## config.mk

```make
export PLATFORM = asap7
export DESIGN_NAME = uart_tx_fifo
export DESIGN_NICKNAME = d
export VERILOG_FILES = /design/src/rtl/uart_tx_fifo.sv
export SDC_FILE = /design/constraint.sdc
export NUM_CORES = 1
export LEC_CHECK = 0
export BUFFER_PORTS_ARGS = -buffer_cell BUFx2_ASAP7_75t_R
export CORE_UTILIZATION = 65
export CORNER = BC
export CTS_CLUSTER_DIAMETER = 10
export DETAILED_ROUTE_END_ITERATION = 6
export MAX_ROUTING_LAYER = M5
export PLACE_DENSITY = 0.86
export SLEW_MARGIN = 20
export SYNTH_ARGS = -nofsm -noshare
export SYNTH_HDL_FRONTEND = slang
export SYNTH_SLANG_ARGS = --single-unit
```

## constraint.sdc

```tcl
# times in ps, capacitances in fF
create_clock -name clock -period 710 [get_ports clock]
set_clock_uncertainty 5 [all_clocks]
set_input_delay 213 -clock clock [delete_from_list [all_inputs] [get_ports clock]]
set_output_delay 213 -clock clock [all_outputs]
set_load 10 [all_outputs]
```

## src/rtl/uart_tx_fifo.sv

```systemverilog
// Serial transmitter with configurable frame format (5-9 data bits, parity, 1/2 stop bits),
// a write FIFO in front of it and a hold input that gates the start of each new frame.
module uart_tx_fifo #(
  parameter int Clock    = 50000000,
  parameter int Baud     = 9600,
  parameter int DataBits = 8,
  parameter int Parity   = 0,
  parameter int StopBits = 1,
  parameter int Depth    = 4
) (
  input  logic                         clock,
  input  logic                         reset,
  input  logic                         txen,
  input  logic [DataBits-1:0]          data,
  input  logic                         hold,
  output logic                         txd,
  output logic                         cts,
  output logic                         busy,
  output logic [$clog2(Depth+1)-1:0]   level
);

  localparam int Div = (Clock + Baud / 2) / Baud;
  localparam int CW  = $clog2(Div);
  localparam int LW  = $clog2(Depth + 1);
  localparam int PW  = $clog2(Depth);

  typedef enum logic [2:0] {
    IDLE   = 3'd0,
    START  = 3'd1,
    DATA   = 3'd2,
    PARITY = 3'd3,
    STOP   = 3'd4
  } state_t;

  state_t              state_r;
  logic [CW-1:0]       cnt_r;
  logic [3:0]          bit_r;
  logic [DataBits-1:0] shift_r;
  logic                par_r;
  logic                txd_r;
  logic                busy_r;
  logic [DataBits-1:0] mem_r [Depth];
  logic [PW-1:0]       wptr_r;
  logic [PW-1:0]       rptr_r;
  logic [LW-1:0]       count_r;

  logic push_s;
  logic pop_s;
  logic ready_s;
  logic bit_end_s;
  logic cts_s;

  // Parity of the word as popped: odd mode makes the total count of ones odd
  function automatic logic par_bit(input logic [DataBits-1:0] w);
    if (Parity == 1) par_bit = ~^w;
    else             par_bit = ^w;
  endfunction

  assign cts_s = (count_r != LW'(Depth));

  // Write acceptance and frame-start decision (IDLE, or the end of the last stop bit)
  always_comb begin
    push_s    = txen && cts_s;
    ready_s   = (count_r != '0) && !hold;
    bit_end_s = (cnt_r == CW'(Div - 1));
    if (state_r == IDLE) begin
      pop_s = ready_s;
    end else if (state_r == STOP && bit_end_s && bit_r == 4'(StopBits - 1)) begin
      pop_s = ready_s;
    end else begin
      pop_s = 1'b0;
    end
  end

  // Frame sequencer with bit timer; pop takes priority so back-to-back frames have no gap
  always_ff @(posedge clock or negedge reset) begin
    if (!reset) begin
      state_r <= IDLE;
      cnt_r   <= '0;
      bit_r   <= 4'd0;
      shift_r <= '0;
      par_r   <= 1'b0;
      txd_r   <= 1'b1;
      busy_r  <= 1'b0;
    end else begin
      if (state_r == IDLE || bit_end_s) cnt_r <= '0;
      else                              cnt_r <= cnt_r + CW'(1);

      if (pop_s) begin
        shift_r <= mem_r[rptr_r];
        par_r   <= par_bit(mem_r[rptr_r]);
        bit_r   <= 4'd0;
        txd_r   <= 1'b0;
        busy_r  <= 1'b1;
        state_r <= START;
      end else begin
        case (state_r)
          IDLE: begin
            txd_r  <= 1'b1;
            busy_r <= 1'b0;
          end
          START: begin
            if (bit_end_s) begin
              state_r <= DATA;
              bit_r   <= 4'd0;
              txd_r   <= shift_r[0];
            end
          end
          DATA: begin
            if (bit_end_s) begin
              shift_r <= {1'b0, shift_r[DataBits-1:1]};
              if (bit_r == 4'(DataBits - 1)) begin
                bit_r <= 4'd0;
                if (Parity != 0) begin
                  state_r <= PARITY;
                  txd_r   <= par_r;
                end else begin
                  state_r <= STOP;
                  txd_r   <= 1'b1;
                end
              end else begin
                bit_r <= bit_r + 4'd1;
                txd_r <= shift_r[1];
              end
            end
          end
          PARITY: begin
            if (bit_end_s) begin
              state_r <= STOP;
              bit_r   <= 4'd0;
              txd_r   <= 1'b1;
            end
          end
          STOP: begin
            if (bit_end_s) begin
              if (bit_r == 4'(StopBits - 1)) begin
                state_r <= IDLE;
                busy_r  <= 1'b0;
                txd_r   <= 1'b1;
              end else begin
                bit_r <= bit_r + 4'd1;
              end
            end
          end
          default: begin
            state_r <= IDLE;
            busy_r  <= 1'b0;
            txd_r   <= 1'b1;
          end
        endcase
      end
    end
  end

  // Write FIFO storage, wrapping pointers and occupancy count
  always_ff @(posedge clock or negedge reset) begin
    if (!reset) begin
      wptr_r  <= '0;
      rptr_r  <= '0;
      count_r <= '0;
      for (int i = 0; i < Depth; i++) mem_r[i] <= '0;
    end else begin
      if (push_s) begin
        mem_r[wptr_r] <= data;
        wptr_r        <= wptr_r + PW'(1);
      end
      if (pop_s) rptr_r <= rptr_r + PW'(1);
      case ({push_s, pop_s})
        2'b10:   count_r <= count_r + LW'(1);
        2'b01:   count_r <= count_r - LW'(1);
        default: count_r <= count_r;
      endcase
    end
  end

  assign txd   = txd_r;
  assign busy  = busy_r;
  assign cts   = cts_s;
  assign level = count_r;

endmodule

```

# Word level (Yosys, flattened, before mapping)
# Cells that the tools add are included.
# classes
addsub,6
order_cmp,3
eq_ne,19
mux,40
n_bitwise,2
n_reduce_logical,21
# ops
op,count
two-way mux 8 bit,6
bitwise mux 32 bit,1
two-way mux 4 bit,6
two-way mux 3 bit,7
"!= test 3 bit, second input constant",7
binary-select mux 8 bit (select 2 bit),1
demux 8 bit (select 2 bit),1
case mux 3 bit (5 select lines),1
"adder 13 x 1 -> 13 bit, second input constant",1
"== test 13 bit, second input constant",1
two-way mux 13 bit,1
two-way mux 1 bit,12
case mux 4 bit (3 select lines),1
AND reduction 5 bit,2
AND reduction 7 bit,1
"== test 3 x 2 -> 1 bit, second input constant",2
"greater-or-equal comparator 3 bit, second input constant",2
NOT 2 -> 3 bit,2
case mux 3 bit (2 select lines),1
nonzero test 2 bit,3
logical AND 1 bit,5
"adder 2 x 1 -> 2 bit, second input constant",2
"adder 4 x 1 -> 4 bit, second input constant",1
"== test 4 x 3 -> 1 bit, second input constant",1
other kinds (23),23
# totals
register_bits,69
word_cells,104

# Longest topological paths before layout
# Gate-level depths: netlist of the first run.
# logic_depth
depth_word,7
depth_mapped,8

# Least setup slack after synthesis of the first run
# Ideal clock, no wire load.
# synth_timing
path_type,input to register
from,input port hold
to,register state_r[2]
arrival_time_ps,323.5
t_required_ps,690.3
slack_ps,366.8
stages,6
path_cell_list,OR3x1 OR2x2 NOR2x1 BUFx3 OA21x2 AO21x1
# synth_between
elab_chain_len,6
word_cells_on_any_way,13
classes_between,eq/ne: 7; mux: 3; reduce/logical: 3
# synth_rtl
item,line,text
"start, declared",15,"input logic hold,"
logical NOT 1 bit (*),64,ready_s = (count_r != '0) && !hold;
logical AND 1 bit (*),64,
two-way mux 1 bit,68,end else if (state_r == STOP && bit_end_s && bit_r == 4'(StopBits - 1)) begin
two-way mux 1 bit (*),66,if (state_r == IDLE) begin
"!= test 3 bit (no line), or another cell as far along",--,
AND reduction 7 bit (no line),--,
"end signal, assigned",78,state_r <= IDLE;
"end signal, assigned",95,state_r <= START;
"end signal, assigned",104,state_r <= DATA;
"end, declared",35,state_t state_r;
# Every way passes the cells marked *; elsewhere a longest branch is shown, timed or not.
# A chain may end at the register's enable or synchronous reset.

# Worst setup path in the final report of the first run
# layout_timing
from,register count_r[1] (netlist: level[1])
to,output port cts
# layout_between
elab_chain_len,1
# layout_rtl
item,line,text
"start, declared",45,logic [LW-1:0] count_r;
"start signal, assigned",169,2'b10: count_r <= count_r + LW'(1);
"start signal, assigned",170,2'b01: count_r <= count_r - LW'(1);
"start signal, assigned",171,default: count_r <= count_r;
!= test 3 bit,59,assign cts_s = (count_r != LW'(Depth));
"end, declared",17,"output logic cts,"
# No other way between the ends.

==> impl_metrics.ini, run 1 <==
[setup_path]
cp.arrival_ps = 168
worstPathRequired_ps = 492
cpMaxStageDelayCell = DFFASRHQNx1
crit_chain = NAND2x1 > OR2x2 > BUFx2
path_max_fanout = 5
crit_type = flop to primary output
worstSetupEndpointType = primary output
start_kind = flop
cp_top_family = flip-flops
slowest_delay_ps = 57
path_buf_inv = 1

[synthesis]
synthSimpleGateAreaFrac_pct = 24.0
synth_xor_area_share_pct = 3.02
synth.top_cell.area_share_pct = 48.8
synth_area_per_cell_um2 = 0.146
synth_comb_area_leader = simple AND/OR/NAND/NOR gates
yosys-top-cells-area = DFFASRHQNx1 (49%), AO21x1 (10%), NOR2x1 (6.2%)
synth_cell_types = 31
ys_seq_area_share_pct = 48.8
ys_ff_latch = 69
synthAdderAreaFrac_pct = 0
yosys_warnings = 1
synthCells = 367
netlist_area_um2 = 53.6
synth_compound_area_share_pct = 20.0
yosysTopAreaCell = DFFASRHQNx1

[clocking]
hold_buffers = 0
cts_resized = 0
cts_tree = built
clkTransAtPathRegs_ps = 24
numCtsBuffers = 9
worst_skew_pair.late_latency_ps = 46
clockBufferDepth = 2
root_buffer = BUFx2
clock-sinks = 69
cts_setup_buffers = 0
cts.htree.levels = 3

[routing]
drt_iter0_markers = 100
m2Wirelength_um = 324
drtAntennaViolNets = 0
route.m3.wl_um = 434
wl_um = 854
m4WireLength_um = 73
firstDrtPassIters = 3
vias = 3572
drc = 0
viasPerCell = 6.87
drt-wirelength-per-cell_um = 1.64

[hold_path]
min_path_type = flop to flop

[timing]
finalSetupTns_ps = 0
min_period_ps = 386
layout_setup_ws_ps = 324
hold_viol = 0
setup_violations = 0
rsz0062_at_grt = no
worstMarginPinSlew_ps = 200
fmax_ghz = 2.59
relSlewSlack_pct = 37.5
finalCritPeriodShare_pct = 54.4
finalMaxSlewViolations = 0

[floorplan]
std_cell_rows = 33
die-height_um = 11.1
coreArea_um2 = 80.4
dieArea_um2 = 123
initial_core_util_pct = 66.7
pin_count = 18
fp.dieW_um = 11.1

[cells_and_area]
design_area_um2 = 60.4
nets = 461
diodes = 0
drive_gt1_share_pct = 24.0
regArea_um2 = 26.2
final_cell_mix = DFFASRHQNx1 (69), TIEHIx1 (69), AO21x1 (64)
multi_input_area_um2 = 25.2
fin_util_pct = 75.2
syn2layout_area_growth_pct = 12.7
fin_cells = 520
n_fill_cell = 393

[placed_design]
place_ws_ps = 331
dp_cells = 504
hpwlAfterDp_um = 596
io_buffer_count = 17
placed_cell_area_um2 = 58.7
place.gp.congestion = 0.575

[pwr]
pwr-share-seq_pct = 40.9
power_switching_share_pct = 37.1
power_frac_clock_pct = 15.2
internal_power_mw = 0.425
combinationalPowerShare_pct = 43.9
peakVddDrop_mv = 2.95
power.density_nw_per_um2 = 11200
p_sw_mw = 0.251
leakagePower_nw = 28.8

[global_routing]
gr-usage-all-layers_pct = 11.9
overflow = 0
first_global_vias = 3205
grt_pass1_wl_mm = 1.47
grt_max_degree = 70

[run_status]
status = finished, final reports clean

[job]
max_cap_violations = 0
path summary, 6_finish.rpt:
kind	start	slack, ps	end	depth (start not counted)
worst max-delay path	level[1]$_DFFE_PN0P_	324	cts	3
worst min-delay path	txd$_DFFE_PN1P_	43	txd$_DFFE_PN1P_	2
worst max register to register	cnt_r[3]$_DFF_PN0_	407	shift_r[3]$_DFFE_PN0P_	6
worst min register to register	txd$_DFFE_PN1P_	43	txd$_DFFE_PN1P_	2
max in group asynchronous	reset	418	txd$_DFFE_PN1P_	2
min in group asynchronous	reset	186	bit_r[3]$_DFFE_PN0P_	2
cells by family after synthesis:
group	Yosys count
other	1
buffers and inverters	39
flip-flops	69
AO/OA/AOI/OAI	108
AND/OR/NAND/NOR	140
XOR/XNOR	10
worst reg2reg max path: cells and delay by family (launching register included):
family	cells	stage delay, ps
flip-flops	1	57
AO/OA/AOI/OAI	3	111
AND/OR/NAND/NOR	3	115
state kept, by name, indices dropped and copies added, names as in the netlist:
name	count
mem_r	32
cnt_r	13
shift_r	8
bit_r	4
level	3
state_r	3
rptr_r	2
wptr_r	2
busy	1
txd	1
cells in the mapped netlist:
cell type / n
AO221x1: 1
XOR2x2: 2
TIEHIx1: 1
OAI21x1: 6
AND2x4: 1
AND5x2: 1
AND3x1: 13
AND4x1: 4
AND2x2: 30
INVx1: 24
OA211x2: 13
AO21x1: 64
NOR2x1: 38
OR5x1: 2
AO32x1: 2
AO22x1: 1
OR2x2: 12
AOI21x1: 11
NOR3x1: 1
XNOR2x2: 7
BUFx3: 2
OR3x1: 10
AOI22x1: 1
OA22x2: 1
NAND3x1: 1
OA21x2: 8
BUFx2: 13
OR4x1: 8
NAND2x1: 19
DFFASRHQNx1: 69
XNOR2x1: 1
cell type report:
| cell class | count | area share (%) |
|---|---|---|
| sequential | 69 | 43.3 |
| timing repair buffer | 18 | 2.20 |
| multi-input combinational | 258 | 41.8 |
| clock buffer | 14 | 2.56 |
| inverter | 24 | 1.74 |
| tie | 69 | 5.00 |
| tap | 66 | 3.19 |
| clock inverter | 2 | 0.241 |
power by group through the flow:
stage                     clock network [mW]  registers, mW  logic, mW
after floorplan                            0          0.268      0.276
after global placement                     0          0.280      0.293
after detailed placement                   0          0.281      0.296
after CTS                              0.103          0.277      0.297
after global routing                   0.107          0.281      0.310
final                                  0.103          0.277      0.297
per-layer routing:
layer  global-route usage (%)  up-vias  part of all wire [%]
M1                          -     1346                     -
M3                       18.8      224                    51
M6                          -        0                     0
M7                          -        -                     0
M2                       21.2     1978                    38
M5                       2.94        0                   2.7
M4                       1.64       24                   8.5
metrics by stage:
step	hold WS (ps)	total power, mW
final	43.2	0.676
after global routing	47.1	0.698
after CTS	43.8	0.677
after detailed placement	43.3	0.577
after global placement	43.9	0.573
after floorplan	42.6	0.544
Note: power is estimated with default switching activity, not from simulation.
==> run 2: changes to the inputs <==
- ABC_AREA: default -> 1
- CORE_UTILIZATION: 65 -> 56
- PLACE_DENSITY: 0.86 -> 0.78
- clock period: 710 -> 321 ps (I/O delays scaled with it)
==> run 2 against run 1 <==
  * Utilization is 10 points lower
  * Highest routed layer unchanged
  * Largest cell class is now multi-input combinational cells
  * Sequential cell count unchanged
  * Critical endpoint unchanged
  * Die area increased by 21%
  * Non-clock buffer count increased by 5
  * Sequential power grew 120%
  * Worst setup slack got worse by 290 ps
  * Synthesized cell count is 11% higher
  * Final cell count rose by 10%
==> impl_metrics.ini, run 2 <==
[placed_design]
place.gp.congestion = 0.568
placed_cell_area_um2 = 64.0
dp_cells = 558
io_buffer_count = 17
hpwlAfterDp_um = 681

[cells_and_area]
drive_gt1_share_pct = 20.4
fin_cells = 574
largest_reg_flops = 32
design_area_um2 = 65.6
largest_register = mem_r
diodes = 0
final_cell_mix = DFFASRHQNx1 (69), TIEHIx1 (69), AO21x1 (55)
top_regs = mem_r x32, cnt_r x13, shift_r x8
syn2layout_area_growth_pct = 12.9
nets = 507

[floorplan]
fp.dieW_um = 12.2
dieArea_um2 = 148
initial_core_util_pct = 57.3
pin_count = 18
coreArea_um2 = 101
std_cell_rows = 37
die-height_um = 12.2

[clocking]
cts_tree = built
clock-sinks = 69
cts_resized = 0
cts_setup_buffers = 0
cts.htree.levels = 3
clkTransAtPathRegs_ps = 27
worst_skew_pair.late_latency_ps = 47
root_buffer = BUFx2
clockBufferDepth = 2
hold_buffers = 0
numCtsBuffers = 9

[synthesis]
netlist_area_um2 = 58.1
yosysTopAreaCell = DFFASRHQNx1
synth-main-ff-cell = DFFASRHQNx1
yosys-top-cells-area = DFFASRHQNx1 (45%), AO21x1 (8.3%), NAND2x1 (8.0%)
synthArstFlopShare_pct = 100
synth_cell_types = 32
yosys_warnings = 1
ys_seq_area_share_pct = 45.0
synthCells = 406
ys_ff_latch = 69
synth.top_cell.area_share_pct = 45.0
synth_most_common_cell = DFFASRHQNx1
synth_top_cells_by_count = DFFASRHQNx1 (69), AO21x1 (55), NAND2x1 (53)
synth_area_per_cell_um2 = 0.143

[routing]
drt_iter0_markers = 120
drc = 0
viasPerCell = 6.33
vias = 3634
drt-wirelength-per-cell_um = 1.61
firstDrtPassIters = 4
drtAntennaViolNets = 0
wl_um = 923

[hold_path]
min_delay_path_depth = 1
min_path_type = flop to flop

[global_routing]
grt_max_degree = 30
overflow = 0
gr-usage-all-layers_pct = 10.7
grt_pass1_wl_mm = 1.61
first_global_vias = 3520

[setup_path]
slowest_delay_ps = 60
path_depth = 4
cp.arrival_ps = 186
worstPathRequired_ps = 220
path_buf_inv = 2
critPathMostFrequentCell = NAND2x2
crit_chain = NAND2x2 > INVx3 > NAND2x2 > BUFx2
r2r_cells = 8
path_max_fanout = 4
cp_top_family = flip-flops
regToRegSetupSlack_ps = 68
worstSetupEndpointType = primary output
crit_type = flop to primary output
start_kind = flop
cpMaxStageDelayCell = DFFASRHQNx1

[timing]
worstMarginPinSlew_ps = 108
whs_ps = 33.8
finalMaxSlewViolations = 0
min_period_ps = 287
rsz0062_at_grt = no
relSlewSlack_pct = 66.3
finalSetupTns_ps = 0
setup_violations = 0
fmax_ghz = 3.48
hold_viol = 0
finalCritPeriodShare_pct = 89.5

[pwr]
total_power_mw = 1.67
power.density_nw_per_um2 = 25400
peakVddDrop_mv = 6.60
leakagePower_nw = 30.4

[run_status]
status = finished, final reports clean

[job]
max_cap_violations = 0
## run 2: cell type report
class | instances | area, µm²
fillers | 551 | 35.8
multi-input cells | 282 | 28.8
flip-flops and latches | 69 | 26.2
tie cells | 69 | 3.02
well taps | 74 | 2.16
inverters | 41 | 1.97
repair buffers | 23 | 1.82
clock buffers | 14 | 1.50
clock inverters | 2 | 0.146
## run 2: logic make-up (layout without fill, tap and decap cells)
kind of cell,count (synthesis),in the layout,synth area share [%]
AO/OA/AOI/OAI,118,118,20.7
XOR/XNOR,7,7,1.93
buffers and inverters,54,80,5.27
AND/OR/NAND/NOR,157,157,27.1
other,1,69,0.0753
flip-flops,69,69,45.0
## run 2: worst reg2reg max path, stage by stage, from the launching register on
cell,delay [ps]
DFFASRHQNx1,57
INVx1,26
NOR2x1,13
NAND2x1,12
NOR2x1,13
NAND2x1,17
AOI21x1,35
XOR2x2,41
XOR2x2,24
## run 2: report_power, final
part / internal [mW] / leakage, nW / switching (mW)
registers: 0.480 / 7.85 / 0.122
clock network: 0.111 / 1.26 / 0.115
logic: 0.372 / 21.3 / 0.468
total: 0.964 / 30.4 / 0.705
## run 2: per-layer routing
metal	global-route usage [%]	wire [µm]
M4	2.00	50
M2	18.1	351
M3	17.6	497
M7	-	0
M6	-	0
M5	2.40	25
## run 2: path summary, 6_finish.rpt
check | startpoint | end
max | level[0]$_DFFE_PN0P_ | cts
min reg2reg | shift_r[6]$_DFFE_PN0P_ | shift_r[6]$_DFFE_PN0P_
max in group asynchronous | reset | mem_r[31]$_DFFE_PN0P_
min in group asynchronous | reset | cnt_r[6]$_DFF_PN0_
max reg2reg | cnt_r[3]$_DFF_PN0_ | level[0]$_DFFE_PN0P_
min | shift_r[6]$_DFFE_PN0P_ | shift_r[6]$_DFFE_PN0P_
## run 2: per-stage QoR
step	util, %	worst slack (ps)
2_1_floorplan	-	63.7
3_3_place_gp	63.1	39.2
3_5_place_dp	63.1	34.8
6_report	64.7	33.6
5_1_grt	64.7	23.4
4_1_cts	64.7	31.0
==> run 3: changes to the inputs <==
- CORE_UTILIZATION: 56 -> 57
- CTS_BUF_LIST: default -> BUFx4_ASAP7_75t_R BUFx8_ASAP7_75t_R
- PLACE_DENSITY: 0.78 -> 0.8
==> run 3 against run 2 <==
  * Utilization is 0.38 points higher
  * Global-route usage about the same
  * Critical endpoint unchanged
  * Cell area down 0.49%
==> impl_metrics.ini, run 3 (synthesis results as in run 2) <==
[run_status]
status = finished, final reports clean

[setup_path]
worstSetupEndpointType = primary output
crit_chain = NAND2x2 > INVx3 > NAND2x2 > BUFx2
critPathMostFrequentCell = NAND2x2
crit_type = flop to primary output
cpMaxStageDelayCell = DFFASRHQNx1
start_kind = flop
regToRegStartpoint = cnt_r[3]$_DFF_PN0_
worstPathRequired_ps = 220
slowest_delay_ps = 58
cp-startpoint = level[0]$_DFFE_PN0P_
cp.arrival_ps = 185
path_max_fanout = 4

[routing]
m2Wirelength_um = 360
route.m3.wl_um = 500
drc = 0
top_layer = M5
wl_um = 933
drtAntennaViolNets = 0
firstDrtPassIters = 3
vias = 3668
drt-wirelength-per-cell_um = 1.63
drt_iter0_markers = 62
m4WireLength_um = 56
viasPerCell = 6.40

[floorplan]
pin_count = 18
dieArea_um2 = 146
coreArea_um2 = 100
fp.dieW_um = 12.1
std_cell_rows = 37
initial_core_util_pct = 57.9
die-height_um = 12.1

[placed_design]
placed_cell_area_um2 = 63.9
place.gp.congestion = 0.559
hpwlAfterDp_um = 686
io_buffer_count = 17

[timing]
finalMaxSlewViolations = 0
rsz0062_at_grt = no
hold_viol = 0
min_period_ps = 287
finalCritPeriodShare_pct = 89.3
relSlewSlack_pct = 66.7
setup_violations = 0
fmax_ghz = 3.49
worstMarginPinSlew_ps = 106
finalSetupTns_ps = 0

[pwr]
leakagePower_nw = 30.1
power_frac_clock_pct = 12.2
pwr-share-seq_pct = 36.7
combinationalPowerShare_pct = 51.1
internal_power_mw = 0.930
power.density_nw_per_um2 = 25200
p_sw_mw = 0.715
power_switching_share_pct = 43.5
peakVddDrop_mv = 7.74

[global_routing]
gr-usage-all-layers_pct = 10.7
grt_max_degree = 47
overflow = 0
grt_pass1_wl_mm = 1.60
first_global_vias = 3490

[cells_and_area]
final_cell_mix = DFFASRHQNx1 (69), TIEHIx1 (69), AO21x1 (55)
drive_gt1_share_pct = 20.2
n_fill_cell = 553
largest_register = mem_r
top_regs = mem_r x32, cnt_r x13, shift_r x8
largest_reg_flops = 32
design_area_um2 = 65.3
nets = 506
fin_util_pct = 65.1
syn2layout_area_growth_pct = 12.4
diodes = 0

[clocking]
cts_tree = built
hold_buffers = 0
clkTransAtPathRegs_ps = 17
clock-sinks = 69
cts_resized = 0
numCtsBuffers = 9
cts_setup_buffers = 0
worst_skew_pair.late_latency_ps = 47
root_buffer = BUFx4
cts.htree.levels = 3
clockBufferDepth = 2

[hold_path]
min_path_type = flop to flop
hold_start = shift_r[6]$_DFFE_PN0P_

[job]
max_cap_violations = 0
## run 3: changes by cell type in the layout (fill, tap and decap cells not counted), sizes merged
| cell | previous run | this run |
|---|---|---|
| BUF | 37 | 31 |
| INV | 43 | 48 |
## run 3: per-stage QoR
| stage | power [mW] | cells | hold slack, ps | worst slack [ps] |
|---|---|---|---|---|
| 2_1_floorplan | 1.36 | 474 | 31.4 | 63.7 |
| 3_3_place_gp | 1.44 | 557 | 33.0 | 44.1 |
| 3_5_place_dp | 1.45 | 557 | 32.8 | 41.6 |
| 4_1_cts | 1.65 | 573 | 32.9 | 34.4 |
| 5_1_grt | 1.70 | 573 | 34.4 | 28.6 |
| 6_report | 1.64 | 573 | 33.1 | 34.2 |
## run 3: cell type report
cell class | instances | area, µm² | share of cell area (%)
Clock buffer | 9 | 0.919 | 1.41
Sequential cell | 69 | 26.2 | 40.1
Tie cell | 69 | 3.02 | 4.62
Inverter | 41 | 1.97 | 3.01
Clock inverter | 7 | 0.496 | 0.759
Tap cell | 74 | 2.16 | 3.31
Timing Repair Buffer | 22 | 1.74 | 2.66
Multi-Input combinational cell | 282 | 28.8 | 44.2
## run 3: critical path, delay by kind of cell (launching register included)
family / cells / cell delay [ps]
AND/OR/NAND/NOR: 2 / 38
buffers and inverters: 2 / 41
flip-flops: 1 / 58
## run 3: path summary, 6_finish.rpt
| check | depth (start not counted) | slack (ps) | end |
|---|---|---|---|
| setup / recovery | 4 | 34 | cts |
| hold / removal | 1 | 33 | shift_r[6]$_DFFE_PN0P_ |
| setup reg to reg | 10 | 75 | shift_r[3]$_DFFE_PN0P_ |
| hold reg to reg | 1 | 33 | shift_r[6]$_DFFE_PN0P_ |
| max in group asynchronous | 2 | 186 | mem_r[21]$_DFFE_PN0P_ |
| min in group asynchronous | 1 | 54 | state_r[2]$_DFFE_PN0P_ |
## run 3: layer usage
metal | global-route usage (%) | up-vias
M2 | 18.9 | 2047
M1 | - | 1432
M3 | 17.3 | 170
M4 | 1.97 | 19
M7 | - | -
M5 | 2.10 | 0
M6 | - | 0
## run 3: power groups by stage
stage               registers, mW  clock network [mW]  logic, mW
finish                      0.603               0.201      0.841
global placement            0.610                   0      0.830
floorplan                   0.591                   0      0.773
global route                0.612               0.211      0.878
CTS                         0.604               0.201      0.843
detailed placement          0.612                   0      0.840
